Note: the PDK is modified. The flow below ran on IHP SG13G2 with a modified .lib file, in which the cells' delays, pin capacitances and power were randomly rescaled. The results are therefore not those of the original IHP SG13G2. The other PDK files (.lef, .gds, wire RC) are unchanged.

[src/rtl/mac_tx_arbiter.sv]
// mac_tx_arbiter: per-frame round-robin sharing of one MAC TX client port between two sources
module mac_tx_arbiter #(
    parameter int GAP_CYCLES = 2,
    parameter int CNT_W      = 16
) (
    input  logic             tx_clk,
    input  logic             reset,
    input  logic             arb_en,
    input  logic [7:0]       src0_data,
    input  logic             src0_dvld,
    output logic             src0_ack,
    input  logic [7:0]       src1_data,
    input  logic             src1_dvld,
    output logic             src1_ack,
    output logic [7:0]       mac_tx_data,
    output logic             mac_tx_dvld,
    input  logic             mac_tx_ack,
    output logic [1:0]       grant,
    output logic             busy,
    output logic [CNT_W-1:0] frame_cnt_0,
    output logic [CNT_W-1:0] frame_cnt_1,
    output logic [CNT_W-1:0] drop_cnt
);
    typedef enum logic [1:0] {IDLE, GRANT0, GRANT1, GAP} state_t;
    state_t           state_q, state_d;
    logic             last_q, last_d;
    logic             ack_seen_q, ack_seen_d;
    logic [7:0]       gap_cnt_q, gap_cnt_d;
    logic [CNT_W-1:0] frame_cnt_0_q, frame_cnt_0_d;
    logic [CNT_W-1:0] frame_cnt_1_q, frame_cnt_1_d;
    logic [CNT_W-1:0] drop_cnt_q, drop_cnt_d;
    logic             own0, own1, frame_end;
    assign own0      = state_q == GRANT0;
    assign own1      = state_q == GRANT1;
    assign frame_end = (own0 && !src0_dvld) || (own1 && !src1_dvld);
    assign mac_tx_data = own0 ? src0_data : own1 ? src1_data : 8'h00;
    assign mac_tx_dvld = (own0 && src0_dvld) || (own1 && src1_dvld);
    assign src0_ack    = own0 && mac_tx_ack;
    assign src1_ack    = own1 && mac_tx_ack;
    assign grant       = {own1, own0};
    assign busy        = state_q != IDLE;
    assign frame_cnt_0 = frame_cnt_0_q;
    assign frame_cnt_1 = frame_cnt_1_q;
    assign drop_cnt    = drop_cnt_q;
    always_comb begin
        state_d       = state_q;
        last_d        = last_q;
        ack_seen_d    = ack_seen_q;
        gap_cnt_d     = gap_cnt_q;
        frame_cnt_0_d = frame_cnt_0_q;
        frame_cnt_1_d = frame_cnt_1_q;
        drop_cnt_d    = drop_cnt_q;
        if (state_q == IDLE) begin
            // on contention the source that did not send last wins; last resets to 1 so src0 goes first
            if (arb_en && (src0_dvld || src1_dvld))
                state_d = (src0_dvld && (!src1_dvld || last_q)) ? GRANT0 : GRANT1;
        end else if (state_q == GAP) begin
            state_d   = (gap_cnt_q == 8'(GAP_CYCLES - 1)) ? IDLE : GAP;
            gap_cnt_d = (gap_cnt_q == 8'(GAP_CYCLES - 1)) ? 8'd0 : gap_cnt_q + 8'd1;
        end else if (frame_end) begin
            state_d       = GAP;
            last_d        = own1;
            ack_seen_d    = 1'b0;
            gap_cnt_d     = 8'd0;
            frame_cnt_0_d = (ack_seen_q && own0) ? frame_cnt_0_q + CNT_W'(1) : frame_cnt_0_q;
            frame_cnt_1_d = (ack_seen_q && own1) ? frame_cnt_1_q + CNT_W'(1) : frame_cnt_1_q;
            drop_cnt_d    = ack_seen_q ? drop_cnt_q : drop_cnt_q + CNT_W'(1);
        end else begin
            ack_seen_d = ack_seen_q || mac_tx_ack;
        end
    end
    always_ff @(posedge tx_clk) begin
        if (reset) begin
            state_q       <= IDLE;
            last_q        <= 1'b1;
            ack_seen_q    <= 1'b0;
            gap_cnt_q     <= 8'd0;
            frame_cnt_0_q <= '0;
            frame_cnt_1_q <= '0;
            drop_cnt_q    <= '0;
        end else begin
            state_q       <= state_d;
            last_q        <= last_d;
            ack_seen_q    <= ack_seen_d;
            gap_cnt_q     <= gap_cnt_d;
            frame_cnt_0_q <= frame_cnt_0_d;
            frame_cnt_1_q <= frame_cnt_1_d;
            drop_cnt_q    <= drop_cnt_d;
        end
    end
endmodule

[config.mk]
export PLATFORM = ihp-sg13g2
export DESIGN_NAME = mac_tx_arbiter
export DESIGN_NICKNAME = d
export VERILOG_FILES = /design/src/rtl/mac_tx_arbiter.sv
export SDC_FILE = /design/constraint.sdc
export NUM_CORES = 1
export LEC_CHECK = 0
export BUFFER_PORTS_ARGS = -buffer_cell sg13g2_buf_4
export CAP_MARGIN = 20
export CORE_AREA = 18 18 130 133
export CTS_CLUSTER_SIZE = 7
export DETAILED_ROUTE_END_ITERATION = 10
export DIE_AREA = 0 0 148 151
export LIB_FILES = /design/modified/sg13g2_stdcell_typ_1p20V_25C.lib
export PLACE_DENSITY = 0.87
export SKIP_CTS_REPAIR_TIMING = 1
export SYNTH_ARGS = -nofsm -noshare
export SYNTH_HDL_FRONTEND = slang
export SYNTH_SLANG_ARGS = --single-unit
export TNS_END_PERCENT = 5
[constraint.sdc]
create_clock -name tx_clk -period 0.8 [get_ports tx_clk]
set_input_delay 0.04 -clock tx_clk [delete_from_list [all_inputs] [get_ports tx_clk]]
set_output_delay 0.04 -clock tx_clk [all_outputs]
set_load 0.05 [all_outputs]
[ihp-sg13g2_excerpts/config.mk]
# Excerpt of ihp-sg13g2/config.mk
# A value set with ?= is a default, which the design's own settings replace.
export DONT_USE_CELLS += \
sg13g2_lgcp_1 \
sg13g2_sighold \
sg13g2_slgcp_1 \
sg13g2_dfrbp_2
export IO_PLACER_V ?= Metal2
export IO_PLACER_H ?= Metal3
export CORE_MARGIN ?= 17.5
export PLACE_DENSITY ?= 0.65
export MIN_ROUTING_LAYER    ?= Metal2
export MAX_ROUTING_LAYER    ?= Metal5
[ihp-sg13g2_excerpts/tech.lef]
# Excerpt of ihp-sg13g2/lef/sg13g2_tech.lef
LAYER Metal2
  TYPE ROUTING ;
  DIRECTION VERTICAL ;
  PITCH 0.48 ;
  WIDTH 0.20 ;
END Metal2
LAYER Metal3
  TYPE ROUTING ;
  DIRECTION HORIZONTAL ;
  PITCH 0.42 ;
  WIDTH 0.20 ;
END Metal3
LAYER Metal4
  TYPE ROUTING ;
  DIRECTION VERTICAL ;
  PITCH 0.48 ;
  WIDTH 0.20 ;
END Metal4
LAYER Metal5
  TYPE ROUTING ;
  DIRECTION HORIZONTAL ;
  PITCH 0.42 ;
  WIDTH 0.20 ;
END Metal5
# Excerpt of ihp-sg13g2/lef/sg13g2_stdcell.lef
SITE CoreSite
  CLASS CORE ;
  SIZE 0.48 BY 3.78 ;
END CoreSite
[ihp-sg13g2_excerpts/setRC.tcl]
# Excerpt of ihp-sg13g2/setRC.tcl
# Resistance in kohm and capacitance in pF, per um of wire. Final timing uses extracted values instead.
set_layer_rc -layer Metal2 -resistance 2.53519E-03 -capacitance 1.69121E-04
set_layer_rc -layer Metal3 -resistance 1.54329E-03 -capacitance 1.82832E-04
set_layer_rc -layer Metal4 -resistance 6.31424E-04 -capacitance 1.66454E-04
set_layer_rc -layer Metal5 -resistance 6.84051E-04 -capacitance 8.57431E-05
set_wire_rc -signal -resistance 2.07259E-03 -capacitance 1.73072E-04
set_wire_rc -clock -resistance 2.48603E-03 -capacitance 1.44812E-04
[ihp-sg13g2_excerpts/modified/cells.lib]
/* modified .lib (not the original values) */
/* Excerpt of the modified library that the flow read. It holds, for a selection of cell families,
   the type with the most instances after synthesis of the first run. It also covers part of the
   worst setup path after layout of the first run. Delay tables are given for some arcs of that
   path, cut to the rows and columns near its slews and loads. Of an arc's conditions, only those
   that set its delay on the path are kept. The other tables are samples, cut to their first index
   points. Other cells, attributes and tables are omitted. */
/* /design/modified/sg13g2_stdcell_typ_1p20V_25C.lib (modified) */
library (sg13g2_stdcell_typ_1p20V_25C) {
  delay_model : table_lookup;
  capacitive_load_unit (1,pf);
  leakage_power_unit : "1pW";
  time_unit : "1ns";
  voltage_unit : "1V";
  nom_voltage : 1.2;
  power_lut_template (POWER_7x7ds1) {
    variable_1 : input_transition_time;
    variable_2 : total_output_net_capacitance;
  }
  lu_table_template (TIMING_DELAY_7x7ds1) {
    variable_1 : input_net_transition;
    variable_2 : total_output_net_capacitance;
  }
  power_lut_template (passive_POWER_7x1ds1) {
    variable_1 : input_transition_time;
  }
  cell (sg13g2_a21oi_1) {
    area : 9.072;
    cell_leakage_power : 91.5816;
    pin (Y) {
      direction : "output";
      function : "!((A1*A2)+B1)";
    }
    pin (A1) {
      direction : "input";
      capacitance : 0.0029235;
    }
    pin (A2) {
      direction : "input";
      capacitance : 0.00295801;
    }
    pin (B1) {
      direction : "input";
      capacitance : 0.00279194;
    }
  }
  cell (sg13g2_a22oi_1) {
    area : 10.8486;
    pin (Y) {
      direction : "output";
      function : "!((A1*A2)+(B1*B2))";
      timing () {
        related_pin : "A2";
        timing_sense : negative_unate;
        timing_type : combinational;
        when : "(A1 * B1)";
        cell_rise (TIMING_DELAY_7x7ds1) {
          index_1 ("0.0186, 0.0966");
          index_2 ("0.001, 0.0234");
          values ( \
            "0.0564801, 0.176796", \
            "0.0841222, 0.207875" \
          );
        }
      }
    }
    pin (A1) {
      direction : "input";
      capacitance : 0.0030105;
    }
    pin (A2) {
      direction : "input";
      capacitance : 0.00300282;
    }
    pin (B1) {
      direction : "input";
      capacitance : 0.00294673;
    }
    pin (B2) {
      direction : "input";
      capacitance : 0.00292493;
    }
  }
  cell (sg13g2_and4_1) {
    area : 14.5152;
    cell_leakage_power : 129.123;
    pin (X) {
      direction : "output";
      function : "(A*B*C*D)";
      timing () {
        related_pin : "A";
        timing_sense : positive_unate;
        timing_type : combinational;
        cell_rise (TIMING_DELAY_7x7ds1) {
          index_1 ("0.0186, 0.0966, 0.174");
          index_2 ("0.001, 0.0234");
          values ( \
            "0.0819238, 0.141588", \
            "0.103579, 0.163737", \
            "0.121266, 0.182084" \
          );
        }
      }
    }
    pin (A) {
      direction : "input";
      capacitance : 0.00227498;
    }
    pin (B) {
      direction : "input";
      capacitance : 0.00239596;
    }
    pin (C) {
      direction : "input";
      capacitance : 0.00239154;
    }
    pin (D) {
      direction : "input";
      capacitance : 0.00239918;
    }
  }
  cell (sg13g2_buf_1) {
    area : 7.2576;
    cell_leakage_power : 88.2536;
    pin (X) {
      direction : "output";
      function : "A";
    }
    pin (A) {
      direction : "input";
      capacitance : 0.00199178;
    }
  }
  cell (sg13g2_buf_8) {
    area : 23.5872;
    pin (X) {
      direction : "output";
      function : "A";
      timing () {
        related_pin : "A";
        timing_sense : positive_unate;
        timing_type : combinational;
        cell_fall (TIMING_DELAY_7x7ds1) {
          index_1 ("0.0186, 0.0966, 0.174");
          index_2 ("0.001, 0.1872");
          values ( \
            "0.0504326, 0.102867", \
            "0.0801584, 0.133561", \
            "0.0999496, 0.155083" \
          );
        }
      }
    }
    pin (A) {
      direction : "input";
      capacitance : 0.00753789;
    }
  }
  cell (sg13g2_dfrbpq_1) {
    area : 48.9888;
    cell_leakage_power : 525.831;
    pin (Q) {
      direction : "output";
      function : "IQ";
    }
    pin (CLK) {
      direction : "input";
      capacitance : 0.00213265;
      internal_power () {
        rise_power (passive_POWER_7x1ds1) {
          index_1 ("0.0186, 0.0966, 0.174");
          values ( \
            "0.0131457, 0.012686, 0.0127174" \
          );
        }
      }
    }
    pin (D) {
      direction : "input";
      capacitance : 0.00109311;
    }
    pin (RESET_B) {
      direction : "input";
      capacitance : 0.00391673;
    }
    ff (IQ,IQN) {
      clear : "RESET_B'";
      clocked_on : "CLK";
      next_state : "D";
    }
  }
  cell (sg13g2_dfrbpq_2) {
    area : 50.8032;
    pin (Q) {
      direction : "output";
      function : "IQ";
      timing () {
        related_pin : "CLK";
        timing_sense : non_unate;
        timing_type : rising_edge;
        cell_rise (TIMING_DELAY_7x7ds1) {
          index_1 ("0.0186, 0.0966, 0.174");
          index_2 ("0.001, 0.0468");
          values ( \
            "0.100487, 0.143547", \
            "0.123017, 0.166071", \
            "0.138429, 0.181474" \
          );
        }
      }
    }
    pin (CLK) {
      direction : "input";
      capacitance : 0.00213988;
    }
    pin (D) {
      direction : "input";
      capacitance : 0.00109593;
    }
    pin (RESET_B) {
      direction : "input";
      capacitance : 0.00395065;
    }
    ff (IQ,IQN) {
      clear : "RESET_B'";
      clocked_on : "CLK";
      next_state : "D";
    }
  }
  cell (sg13g2_inv_1) {
    area : 5.4432;
    cell_leakage_power : 49.7725;
    pin (Y) {
      direction : "output";
      function : "!(A)";
      timing () {
        related_pin : "A";
        timing_sense : negative_unate;
        timing_type : combinational;
        cell_fall (TIMING_DELAY_7x7ds1) {
          index_1 ("0.0966, 0.174");
          index_2 ("0.001, 0.0234");
          values ( \
            "0.0281758, 0.0836735", \
            "0.0357888, 0.107845" \
          );
        }
      }
    }
    pin (A) {
      direction : "input";
      capacitance : 0.00321154;
    }
  }
  cell (sg13g2_inv_4) {
    area : 10.8864;
    pin (Y) {
      direction : "output";
      function : "!(A)";
      timing () {
        related_pin : "A";
        timing_sense : negative_unate;
        timing_type : combinational;
        cell_fall (TIMING_DELAY_7x7ds1) {
          index_1 ("0.0186, 0.0966");
          index_2 ("0.001, 0.0936");
          values ( \
            "0.0115479, 0.0512012", \
            "0.022706, 0.0835507" \
          );
        }
      }
    }
    pin (A) {
      direction : "input";
      capacitance : 0.0125676;
    }
  }
  cell (sg13g2_mux2_1) {
    area : 18.144;
    cell_leakage_power : 399.069;
    pin (X) {
      direction : "output";
      function : "(!S*A0)+(S*A1)";
      timing () {
        related_pin : "A0";
        timing_sense : positive_unate;
        timing_type : combinational;
        cell_rise (TIMING_DELAY_7x7ds1) {
          index_1 ("0.0186, 0.0966");
          index_2 ("0.001, 0.0234, 0.039");
          values ( \
            "0.0668757, 0.126655, 0.16423", \
            "0.0969375, 0.156998, 0.194655" \
          );
        }
      }
      internal_power () {
        related_pin : "S";
        rise_power (POWER_7x7ds1) {
          index_1 ("0.0186, 0.0966, 0.174");
          index_2 ("0.001, 0.0234, 0.039");
          values ( \
            "0.008986, 0.0093628, 0.00939002", \
            "0.00889558, 0.00925326, 0.00931108", \
            "0.00886469, 0.00915228, 0.00921327" \
          );
        }
      }
    }
    pin (A0) {
      direction : "input";
      capacitance : 0.00247469;
    }
    pin (A1) {
      direction : "input";
      capacitance : 0.0025673;
    }
    pin (S) {
      direction : "input";
      capacitance : 0.00449478;
    }
  }
  cell (sg13g2_nand2_1) {
    area : 7.2576;
    cell_leakage_power : 84.4954;
    pin (Y) {
      direction : "output";
      function : "!(A*B)";
    }
    pin (A) {
      direction : "input";
      capacitance : 0.00245304;
    }
    pin (B) {
      direction : "input";
      capacitance : 0.0025314;
    }
  }
  cell (sg13g2_nand2b_2) {
    area : 14.5152;
    pin (Y) {
      direction : "output";
      function : "!(!A_N*B)";
      timing () {
        related_pin : "A_N";
        timing_sense : positive_unate;
        timing_type : combinational;
        cell_rise (TIMING_DELAY_7x7ds1) {
          index_1 ("0.0186, 0.0966");
          index_2 ("0.001, 0.0468");
          values ( \
            "0.0407402, 0.081738", \
            "0.0643884, 0.105763" \
          );
        }
      }
    }
    pin (A_N) {
      direction : "input";
      capacitance : 0.00186973;
    }
    pin (B) {
      direction : "input";
      capacitance : 0.00477331;
    }
  }
  cell (sg13g2_nor2_1) {
    area : 7.2576;
    cell_leakage_power : 117.751;
    pin (Y) {
      direction : "output";
      function : "!(A+B)";
      timing () {
        related_pin : "A";
        timing_sense : negative_unate;
        timing_type : combinational;
        cell_rise (TIMING_DELAY_7x7ds1) {
          index_1 ("0.0186, 0.0966, 0.174");
          index_2 ("0.001, 0.0234");
          values ( \
            "0.0268467, 0.110667", \
            "0.0419908, 0.130586", \
            "0.0502195, 0.147965" \
          );
        }
      }
      internal_power () {
        related_pin : "B";
        rise_power (POWER_7x7ds1) {
          index_1 ("0.0186, 0.0966");
          index_2 ("0.001, 0.0234");
          values ( \
            "0.00225438, 0.00267604", \
            "0.00217019, 0.00242041" \
          );
        }
      }
    }
    pin (A) {
      direction : "input";
      capacitance : 0.00343597;
    }
    pin (B) {
      direction : "input";
      capacitance : 0.00329854;
    }
  }
  cell (sg13g2_o21ai_1) {
    area : 9.072;
    cell_leakage_power : 187.427;
    pin (Y) {
      direction : "output";
      function : "!((A1+A2)*B1)";
      timing () {
        related_pin : "A1";
        timing_sense : negative_unate;
        timing_type : combinational;
        cell_rise (TIMING_DELAY_7x7ds1) {
          index_1 ("0.0186, 0.0966");
          index_2 ("0.001, 0.0234, 0.039");
          values ( \
            "0.0447838, 0.14983, 0.221759", \
            "0.0638834, 0.171541, 0.24366" \
          );
        }
      }
    }
    pin (A1) {
      direction : "input";
      capacitance : 0.00374242;
    }
    pin (A2) {
      direction : "input";
      capacitance : 0.00370807;
    }
    pin (B1) {
      direction : "input";
      capacitance : 0.00356269;
    }
  }
  cell (sg13g2_or3_1) {
    area : 12.7008;
    cell_leakage_power : 186.542;
    pin (X) {
      direction : "output";
      function : "(A+B+C)";
      timing () {
        related_pin : "A";
        timing_sense : positive_unate;
        timing_type : combinational;
        cell_rise (TIMING_DELAY_7x7ds1) {
          index_1 ("0.0186, 0.0966");
          index_2 ("0.001, 0.0234, 0.039");
          values ( \
            "0.0374427, 0.0766743, 0.102026", \
            "0.0611564, 0.100617, 0.125945" \
          );
        }
      }
    }
    pin (A) {
      direction : "input";
      capacitance : 0.00272394;
    }
    pin (B) {
      direction : "input";
      capacitance : 0.00265401;
    }
    pin (C) {
      direction : "input";
      capacitance : 0.00252323;
    }
  }
  cell (sg13g2_tiehi) {
    area : 7.2576;
    cell_leakage_power : 81.2925;
    pin (L_HI) {
      direction : "output";
      function : "1";
    }
  }
  cell (sg13g2_xnor2_1) {
    area : 14.5152;
    cell_leakage_power : 303.837;
    pin (Y) {
      direction : "output";
      function : "!(A^B)";
      timing () {
        related_pin : "A";
        timing_sense : non_unate;
        timing_type : combinational;
        cell_rise (TIMING_DELAY_7x7ds1) {
          index_1 ("0.0186, 0.0966, 0.174");
          index_2 ("0.001, 0.0234, 0.039");
          values ( \
            "0.041341, 0.141675, 0.210024", \
            "0.0622727, 0.166123, 0.234748", \
            "0.0752759, 0.187239, 0.256457" \
          );
        }
      }
    }
    pin (A) {
      direction : "input";
      capacitance : 0.00545314;
    }
    pin (B) {
      direction : "input";
      capacitance : 0.00493566;
    }
  }
}
Results with the modified .lib:
# The excerpt's cells in the synthesized netlist of the first run
synth_cell_usage:
  columns: ["cell_type", "count", "total_area_um2"]
  rows:
  - ["dfrbpq_1", 60, 2939.3]
  - ["nor2_1", 44, 319.3]
  - ["inv_1", 29, 157.9]
  - ["o21ai_1", 26, 235.9]
  - ["a21oi_1", 24, 217.7]
  - ["nand2_1", 20, 145.2]
  - ["mux2_1", 18, 326.6]
  - ["buf_1", 14, 101.6]
  - ["and4_1", 12, 174.2]
  - ["a22oi_1", 11, 119.3]
  - ["xnor2_1", 9, 130.6]
  - ["or3_1", 8, 101.6]
  - ["tiehi", 1, 7.3]
  - ["types not in the excerpt (19)", 111, 1181.2]
  - ["total", 387, 6157.7]

# Worst setup path after layout of the first run, arc by arc
# With extracted wires. A load is pins plus wire; the timer also models wire resistance, so a delay can differ from the table's value at that load.
layout_launch:
  path_type: "reg-to-output"
  launch_clk_at_ns: 0.2420
layout_arcs:
  columns: ["cell_type", "pins", "edges", "wire_delay_in_ns", "input_slew_ns", "load_cap_pF", "cell_delay_ns"]
  rows:
  - ["dfrbpq_2", "CLK -> Q", "rise -> rise", 0.0000, 0.0241, 0.0258, 0.1252]
  - ["nand2b_2", "A_N -> Y", "rise -> rise", 0.0005, 0.0384, 0.0179, 0.0619]
  - ["inv_4", "A -> Y", "rise -> fall", 0.0002, 0.0314, 0.0229, 0.0234]
  - ["buf_8", "A -> X", "fall -> fall", 0.0006, 0.0177, 0.0391, 0.0606]
  - ["a22oi_1", "A2 -> Y", "fall -> rise", 0.0007, 0.0233, 0.0089, 0.1006]
  - ["inv_1", "A -> Y", "rise -> fall", 0.0002, 0.1013, 0.0069, 0.0434]
  - ["buf_4", "A -> X", "fall -> fall", 0.0001, 0.0293, 0.0558, 0.0839]
layout_capture:
  arrival_ns: 0.7440
  required_ns: 0.7600
  slack_ns: 0.0160

Results with the modified .lib:
==> results of run 1 <==
-- Yosys cell counts, drive strengths merged, types with 7 or more instances --
| cell | number |
|---|---|
| a22oi | 11 |
| inv | 30 |
| nand4 | 15 |
| nand3 | 10 |
| buf | 20 |
| mux2 | 18 |
| nor2 | 45 |
| or3 | 8 |
| o21ai | 26 |
| or4 | 7 |
| nor3 | 14 |
| and4 | 12 |
| nand2 | 20 |
| xnor2 | 9 |
| dfrbpq | 60 |
| and2 | 7 |
| nor2b | 22 |
| xor2 | 7 |
| a21oi | 24 |
-- metrics by stage --
| step | setup WS, ns | TNS (ns) | total power [W] |
|---|---|---|---|
| CTS | -0.1524 | -1.260 | 0.008025 |
| global route | -0.04635 | -0.1860 | 0.008343 |
| floorplan | 0.005647 | 0 | 0.005347 |
| detailed placement | 0.009871 | 0 | 0.005594 |
| global placement | 0.04765 | 0 | 0.005574 |
| finish | 0.01604 | 0 | 0.008078 |
-- layout make-up --
type / instances / area (sq um)
clock buffer: 32 / 508.0
sequential: 60 / 2950
multi-input combinational: 276 / 2899
tie: 60 / 435.5
inverter: 30 / 168.7
fill: 584 / 3906
timing repair buffer: 137 / 1760
-- how the worst max path moves through the flow --
stage                endpoint  slack (ns)
2_1_floorplan    drop_cnt[12]       0.006
3_5_place_dp      drop_cnt[6]        0.01
5_1_grt        mac_tx_data[1]       -0.05
6_report       mac_tx_data[3]        0.02
4_1_cts        mac_tx_data[4]       -0.15
3_3_place_gp     drop_cnt[11]        0.05
-- layer usage --
layer,track usage (%),share of wire (%)
Metal5,0,0.023
Metal4,0,3.8
Metal3,10.86,39
Metal2,23.07,57
-- worst max-delay path, cell delays in order (launching register included) --
cell and delay (ns):
dfrbpq_2 0.13, nand2b_2 0.06, inv_4 0.02, buf_8 0.06, a22oi_1 0.10, inv_1 0.04
buf_4 0.08
-- state kept, by name, indices dropped and copies added (netlist names) --
| name | cells |
|---|---|
| drop_cnt | 16 |
| frame_cnt_1 | 16 |
| last_q | 1 |
| state_q | 2 |
| gap_cnt_q | 8 |
| ack_seen_q | 1 |
| frame_cnt_0 | 16 |
-- cells by family (layout without fill, tap and decap cells) --
| kind of cell | Yosys count | in the layout | synth area share [%] |
|---|---|---|---|
| AOI/OAI and AO/OA | 62 | 62 | 9.511 |
| muxes | 18 | 18 | 5.304 |
| other | 1 | 60 | 0.1179 |
| xor gates and xnor gates | 16 | 16 | 3.772 |
| and+or+nand+nor | 180 | 180 | 28.08 |
| DFF | 60 | 60 | 47.73 |
| buffers and inverters | 50 | 199 | 5.481 |
-- power breakdown --
group	switching, W	internal (W)	total, W
clock	0.000813	0.00160	0.00241
combinational	0.000427	0.000314	0.000741
sequential	0.0000305	0.00489	0.00492
total	0.00127	0.00681	0.00808
==> flow_summary.yaml, run 1 <==
global_route:
  grt_first_pass_wirelength_microns: 20300
  antenna_found_initial: 0
  globalRouteTotalUtil_pct: 8.064
  grt_pass1_vias: 3124
  gr-total-overflow: 0
  grt_start_max_net_pins: 17
timing:
  fin_hold_ws_ns: 0.03907
  rsz0062_at_grt: "true"
  max_slew_margin_pct: 89.48
  fin_crit_sh_pct: 97.99
  period_minus_slack_ns: 0.7840
  setup_viol: 0
  tightest_slew_ns: 0.2638
  max_freq_ghz: 1.276
  clock_skew_ns: 0.005407
  finalHoldViolCount: 0
  drv_fanout: 1
  drv_slew: 0
detailed_routing:
  routed_via_density: 5.659
  wl_metal4_microns: 502
  wl_per_cell_microns: 22.18
  dr.pass1.iters: 4
  initialDrtViolationCount: 227
  wl_metal2_microns: 7580
  wl_metal3_microns: 5112
  wl_microns: 13200
  drc: 0
  vias: 3367
  ant_nets: 0
run:
  drv_cap: 0
floorplan:
  die_area_sq_mm: 0.02235
  core-area_sq_mm: 0.01263
  start_util_pct: 48.76
  fp.dieH_microns: 151
  die_w_microns: 148
  io_pins: 84
  row_count: 30
  taps: 0
final_layout:
  nNetsFinal: 604
  antenna_cells: 0
  fin_util_pct: 69.07
  design_area_sq_mm: 0.008722
  area_growth_pct: 41.63
  drive_above_1_share_pct: 22.18
  layout_common_cells: "buf_4 (82), tiehi (60), dfrbpq_1 (54)"
  final_common_cell: "buf_4"
  stdcell_count: 595
yosys:
  synthesis.area_sq_mm: 0.006158
  ys_seq_elements: 60
  synth_warnings: 1
  synth_area_per_cell_sq_um: 15.91
  syn_inst: 387
  dominantRegCellSynth: "dfrbpq_1"
  yosysTopAreaCellShare_pct: 47.73
  ys_types: 32
  yosysSeqAreaShare_pct: 47.73
  synth_top_area_cell: "dfrbpq_1"
  synthTopCellsByArea: "dfrbpq_1 (48%), mux2_1 (5.3%), nor2_1 (5.2%)"
critical_path:
  regToRegSetupSlack_ns: 0.02
  required_ns: 0.76
  path_class: "flip-flop to output pin"
  r2r_start: "state_q[1]"
  cp_data_arrival_time_ns: 0.74
  setup.worst_path.end_class: "output pin"
  ff2ff_path_depth: 6
  crit_fanout: 8
  timing.rr.end: "drop_cnt[6]"
  cp-start-kind: "flip-flop"
  startpoint: "state_q[0]"
power:
  power_density_mw_per_mm2: 926.1
  leakagePower_nw: 388.1
  ir_worst_vdd_mv: 15.96
cts:
  cts_buffers: 17
  cts_sinks: 60
  cts_buffer_depth: 2
  clock_latency_ns: 0.24
  cts_htree_levels: 4
  tritoncts: "done"
  clk_pin_slew_ns: 0.02
  root_buffer: "buf_4"
place:
  placed_cells: 549
  dp_hpwl_microns: 10030
  io_buffer_count: 83
  place.gp.congestion: 0.5305
  postPlaceCellArea_sq_mm: 0.007940
worst_hold_path:
  hold_depth: 4
  hold-path-endpoint: "state_q[0]"
  worstHoldStart: "arb_en"
  min_path_type: "input port to flip-flop"
outcome:
  violations: "fanout limit"
  status: "finished with violations"
Power figures use the tool's default switching activity.
==> inputs of run 2 (changes only) <==
Settings changed: REMOVE_ABC_BUFFERS from default to 1.
Results with the modified .lib:
==> run 2 against run 1 <==
- wire length up 3.0%
- total power down 1.2%
- critical endpoint is now mac_tx_data[1]
- die area unchanged
- fmax down 3.8%
- the flow finishes with violations (fanout limit, setup timing)
- non-clock buffer count down 2
==> flow_summary.yaml, run 2 (synthesis results as in run 1) <==
outcome:
  status: "finished with violations"
  violations: "fanout limit, setup timing"
cts:
  root_buffer: "buf_4"
  cts_htree_levels: 4
  cts_buffers: 17
  clk_pin_slew_ns: 0.02
  cts_sinks: 60
  clock_latency_ns: 0.24
  cts_buffer_depth: 2
  tritoncts: "done"
timing:
  drv_fanout: 1
  clock_skew_ns: 0.002125
  rsz0062_at_grt: "true"
  setup_viol: 5
  fin_crit_sh_pct: 101.9
  max_freq_ghz: 1.227
  period_minus_slack_ns: 0.8153
  finalHoldViolCount: 0
  max_slew_margin_pct: 88.51
  tightest_slew_ns: 0.2882
  worst_slack_ns: -0.01531
  drv_slew: 0
  fin_hold_ws_ns: 0.01672
critical_path:
  setup.worst_path.end_class: "output pin"
  cp-start-kind: "flip-flop"
  cp_data_arrival_time_ns: 0.78
  regToRegSetupSlack_ns: 0.03
  crit_fanout: 8
  path_class: "flip-flop to output pin"
  required_ns: 0.76
  r2r_start: "state_q[1]"
  ff2ff_path_depth: 7
  timing.rr.end: "drop_cnt[2]"
final_layout:
  drive_above_1_share_pct: 22.85
  final_common_cell: "buf_4"
  area_growth_pct: 42.69
  layout_common_cells: "buf_4 (75), tiehi (60), dfrbpq_1 (57)"
  design_area_sq_mm: 0.008787
  nNetsFinal: 602
  antenna_cells: 0
  fin_util_pct: 69.58
worst_hold_path:
  worstHoldStart: "src0_dvld"
  min_path_type: "input port to flip-flop"
  hold-path-endpoint: "state_q[1]"
  hold_depth: 4
global_route:
  globalRouteTotalUtil_pct: 8.114
  grt_first_pass_wirelength_microns: 20190
  antenna_found_initial: 0
  grt_pass1_vias: 3148
  gr-total-overflow: 0
  grt_start_max_net_pins: 17
floorplan:
  fp.dieH_microns: 151
  row_count: 30
  die_w_microns: 148
  io_pins: 84
  taps: 0
  die_area_sq_mm: 0.02235
  start_util_pct: 48.76
  core-area_sq_mm: 0.01263
detailed_routing:
  routed_via_density: 5.749
  vias: 3346
  ant_nets: 0
  wl_metal4_microns: 620
  initialDrtViolationCount: 215
  wl_microns: 13600
  wl_metal2_microns: 8052
  wl_per_cell_microns: 23.37
  dr.pass1.iters: 4
  wl_metal3_microns: 4906
  drc: 0
power:
  leakagePower_nw: 388.0
  ir_worst_vdd_mv: 8.580
  power_density_mw_per_mm2: 907.8
  finalPower_w: 0.007977
place:
  dp_hpwl_microns: 10220
  place.gp.congestion: 0.4796
  postPlaceCellArea_sq_mm: 0.007940
  io_buffer_count: 83
run:
  drv_cap: 0
run 2: cell count changes in the layout (fill, tap and decap cells not counted), moves of 2 or more:
cell / change
buf_4: -7
buf_16: +2
dfrbpq_2: -3
buf_1: -17
dfrbpq_1: +3
buf_8: +8
run 2: worst max path at each step:
stage                from             end  slack (ns)  depth (start not counted)
2_1_floorplan  state_q[1]    drop_cnt[12]       -0.19                          4
3_3_place_gp   state_q[1]     drop_cnt[7]        0.05                          6
3_5_place_dp   state_q[1]     drop_cnt[2]        0.01                          7
4_1_cts        state_q[0]  mac_tx_data[5]       -0.20                          6
5_1_grt        state_q[0]  mac_tx_data[1]       -0.10                          7
6_report       state_q[0]  mac_tx_data[1]       -0.02                          7
run 2: cell type report:
| type | instances | area [sq um] |
|---|---|---|
| Clock buffer | 21 | 428.2 |
| Multi-Input combinational cell | 276 | 2898 |
| Tie cell | 60 | 435.5 |
| Timing Repair Buffer | 135 | 1911 |
| Sequential cell | 60 | 2945 |
| Inverter | 30 | 170.6 |
| Fill cell | 568 | 3841 |
run 2: worst max-delay path, stage by stage, from the launching register on:
cell and delay [ns]:
dfrbpq_2 0.13, nand2b_2 0.07, inv_4 0.02, buf_16 0.05, buf_16 0.06, a22oi_1 0.09
inv_1 0.04, buf_8 0.07
run 2: per-stage QoR:
| stage | TNS (ns) | std cells | setup slack, ns |
|---|---|---|---|
| 2_1_floorplan | -3.162 | 426 | -0.1924 |
| 3_3_place_gp | 0 | 547 | 0.04972 |
| 3_5_place_dp | 0 | 547 | 0.009545 |
| 4_1_cts | -2.048 | 568 | -0.2025 |
| 5_1_grt | -0.9009 | 582 | -0.1026 |
| 6_report | -0.04769 | 582 | -0.01531 |
run 2: power by group:
part | internal (W) | switching (W)
Clock | 0.00146 | 0.000750
Sequential | 0.00489 | 0.0000282
Combinational | 0.000393 | 0.000456
Total | 0.00674 | 0.00123
run 2: per-layer routing:
metal / vias to the layer above / GRT usage [%] / part of all wire [%]
Metal5: - / 0 / 0.16
Metal4: 3 / 0 / 4.6
Metal3: 94 / 10.65 / 36
Metal2: 1534 / 23.58 / 59
Metal1: 1715 / - / -
==> inputs of run 3 (changes only) <==
Settings changed: PLACE_DENSITY 0.87 to 0.78.
Results with the modified .lib:
==> run 3 against run 2 <==
- the flow finishes with violations (fanout limit)
- sequential power is essentially flat
- hold slack lost 0.0054 ns
- combinational power shrank 7.3%
- utilization shrank 1.1 points
- first-iteration DRC count grew 53%
- die area is the same
- worst setup slack gained 0.020 ns
- final cell count shrank 0.69%
- design area shrank 1.5%
- largest cell class unchanged
- highest routed layer is now Metal4
==> flow_summary.yaml, run 3 (synthesis results as in run 1) <==
timing:
  drv_slew: 0
  period_minus_slack_ns: 0.7952
  max_freq_ghz: 1.258
  clock_skew_ns: 0.002512
  rsz0062_at_grt: "true"
  setup_viol: 0
  fin_crit_sh_pct: 99.39
  fin_hold_ws_ns: 0.01130
  max_slew_margin_pct: 92.38
  tightest_slew_ns: 0.1910
  finalHoldViolCount: 0
  drv_fanout: 1
floorplan:
  core-area_sq_mm: 0.01263
  taps: 0
  start_util_pct: 48.76
  io_pins: 84
  die_area_sq_mm: 0.02235
  die_w_microns: 148
  row_count: 30
  fp.dieH_microns: 151
worst_hold_path:
  hold_depth: 4
  worstHoldStart: "src0_dvld"
  min_path_type: "input port to flip-flop"
  hold-path-endpoint: "state_q[1]"
global_route:
  grt_first_pass_wirelength_microns: 19590
  grt_pass1_vias: 3136
  globalRouteTotalUtil_pct: 7.804
  antenna_found_initial: 0
  gr-total-overflow: 0
  grt_start_max_net_pins: 17
power:
  p_int_w: 0.006700
  power.share.clock_pct: 27.9
  power.switching_w: 0.001213
  finalPower_w: 0.007914
  seqPwrFrac_pct: 62.2
  ir_worst_vdd_mv: 11.77
  p_sw_share_pct: 15.33
  p_comb_share_pct: 9.9
  leakagePower_nw: 385.8
  power_density_mw_per_mm2: 914.6
critical_path:
  path_class: "input port to flip-flop"
  cp-start-kind: "input port"
  cp_data_arrival_time_ns: 0.97
  setup.worst_path.end_class: "flip-flop"
  required_ns: 0.97
  crit_fanout: 6
  regToRegSetupSlack_ns: 0.01
  r2r_start: "state_q[0]"
  timing.rr.end: "drop_cnt[12]"
  ff2ff_path_depth: 5
cts:
  clk_pin_slew_ns: 0.02
  cts_htree_levels: 4
  tritoncts: "done"
  root_buffer: "buf_4"
  cts_sinks: 60
  cts_buffer_depth: 2
  clock_latency_ns: 0.24
  cts_buffers: 17
detailed_routing:
  dr.pass1.iters: 5
  ant_nets: 0
  drc: 0
  wl_per_cell_microns: 21.67
  routed_via_density: 5.547
  vias: 3206
  wl_microns: 12530
  initialDrtViolationCount: 328
place:
  postPlaceCellArea_sq_mm: 0.007920
  io_buffer_count: 83
  dp_hpwl_microns: 9713
  place.gp.congestion: 0.4837
final_layout:
  drive_above_1_share_pct: 21.97
  fin_util_pct: 68.52
  area_growth_pct: 40.51
  design_area_sq_mm: 0.008653
  antenna_cells: 0
  final_common_cell: "buf_4"
  layout_common_cells: "buf_4 (78), tiehi (60), dfrbpq_1 (57)"
  nNetsFinal: 598
run:
  drv_cap: 0
outcome:
  status: "finished with violations"
  violations: "fanout limit"
run 3: cell types whose count changed in the layout (fill, tap and decap cells not counted), sizes merged:
cell  delta
buf      -4
run 3: power by group through the flow:
stage | clock, W | combinational (W) | sequential [W]
finish | 0.00221 | 0.000787 | 0.00492
global route | 0.00240 | 0.000842 | 0.00492
CTS | 0.00225 | 0.000648 | 0.00491
detailed placement | 0 | 0.000645 | 0.00495
global placement | 0 | 0.000633 | 0.00494
floorplan | 0 | 0.000329 | 0.00497
run 3: final cells by class:
type                    instances  area (sq um)
fillers                       611          3975
inverters                      30         168.7
flip-flops and latches         60          2945
clock buffers                  21         428.2
multi-input cells             276          2883
repair buffers                131          1793
tie cells                      60         435.5
run 3: metal layers:
metal,wire length (microns),global-route usage [%],vias up
Metal5,0,0,-
Metal4,397,0,0
Metal3,4897,11.05,75
Metal2,7231,21.60,1415
Metal1,-,-,1716
run 3: critical path, stage by stage:
cell and delay, ns:
dlygate4sd3_1 0.29, buf_4 0.07, nor2b_2 0.05, a22oi_1 0.12, buf_1 0.12, nor4_1 0.13
mux2_1 0.16
run 3: how the worst max path moves through the flow:
stage	start	end	slack (ns)	cells past startpoint
final	src1_dvld	drop_cnt[12]	0.005	7
after global routing	state_q[0]	mac_tx_data[5]	-0.04	6
after CTS	state_q[1]	mac_tx_data[7]	-0.14	7
after detailed placement	state_q[1]	drop_cnt[12]	0.03	5
after global placement	state_q[1]	drop_cnt[12]	0.07	5
after floorplan	state_q[1]	drop_cnt[12]	-0.19	4
run 3: stage by stage:
step                TNS [ns]  setup WS, ns  cells
finish                     0      0.004841    578
CTS                  -0.8195       -0.1378    569
detailed placement         0       0.02874    548
floorplan             -3.162       -0.1924    426
global route         -0.2596      -0.04163    578
global placement           0       0.06895    548
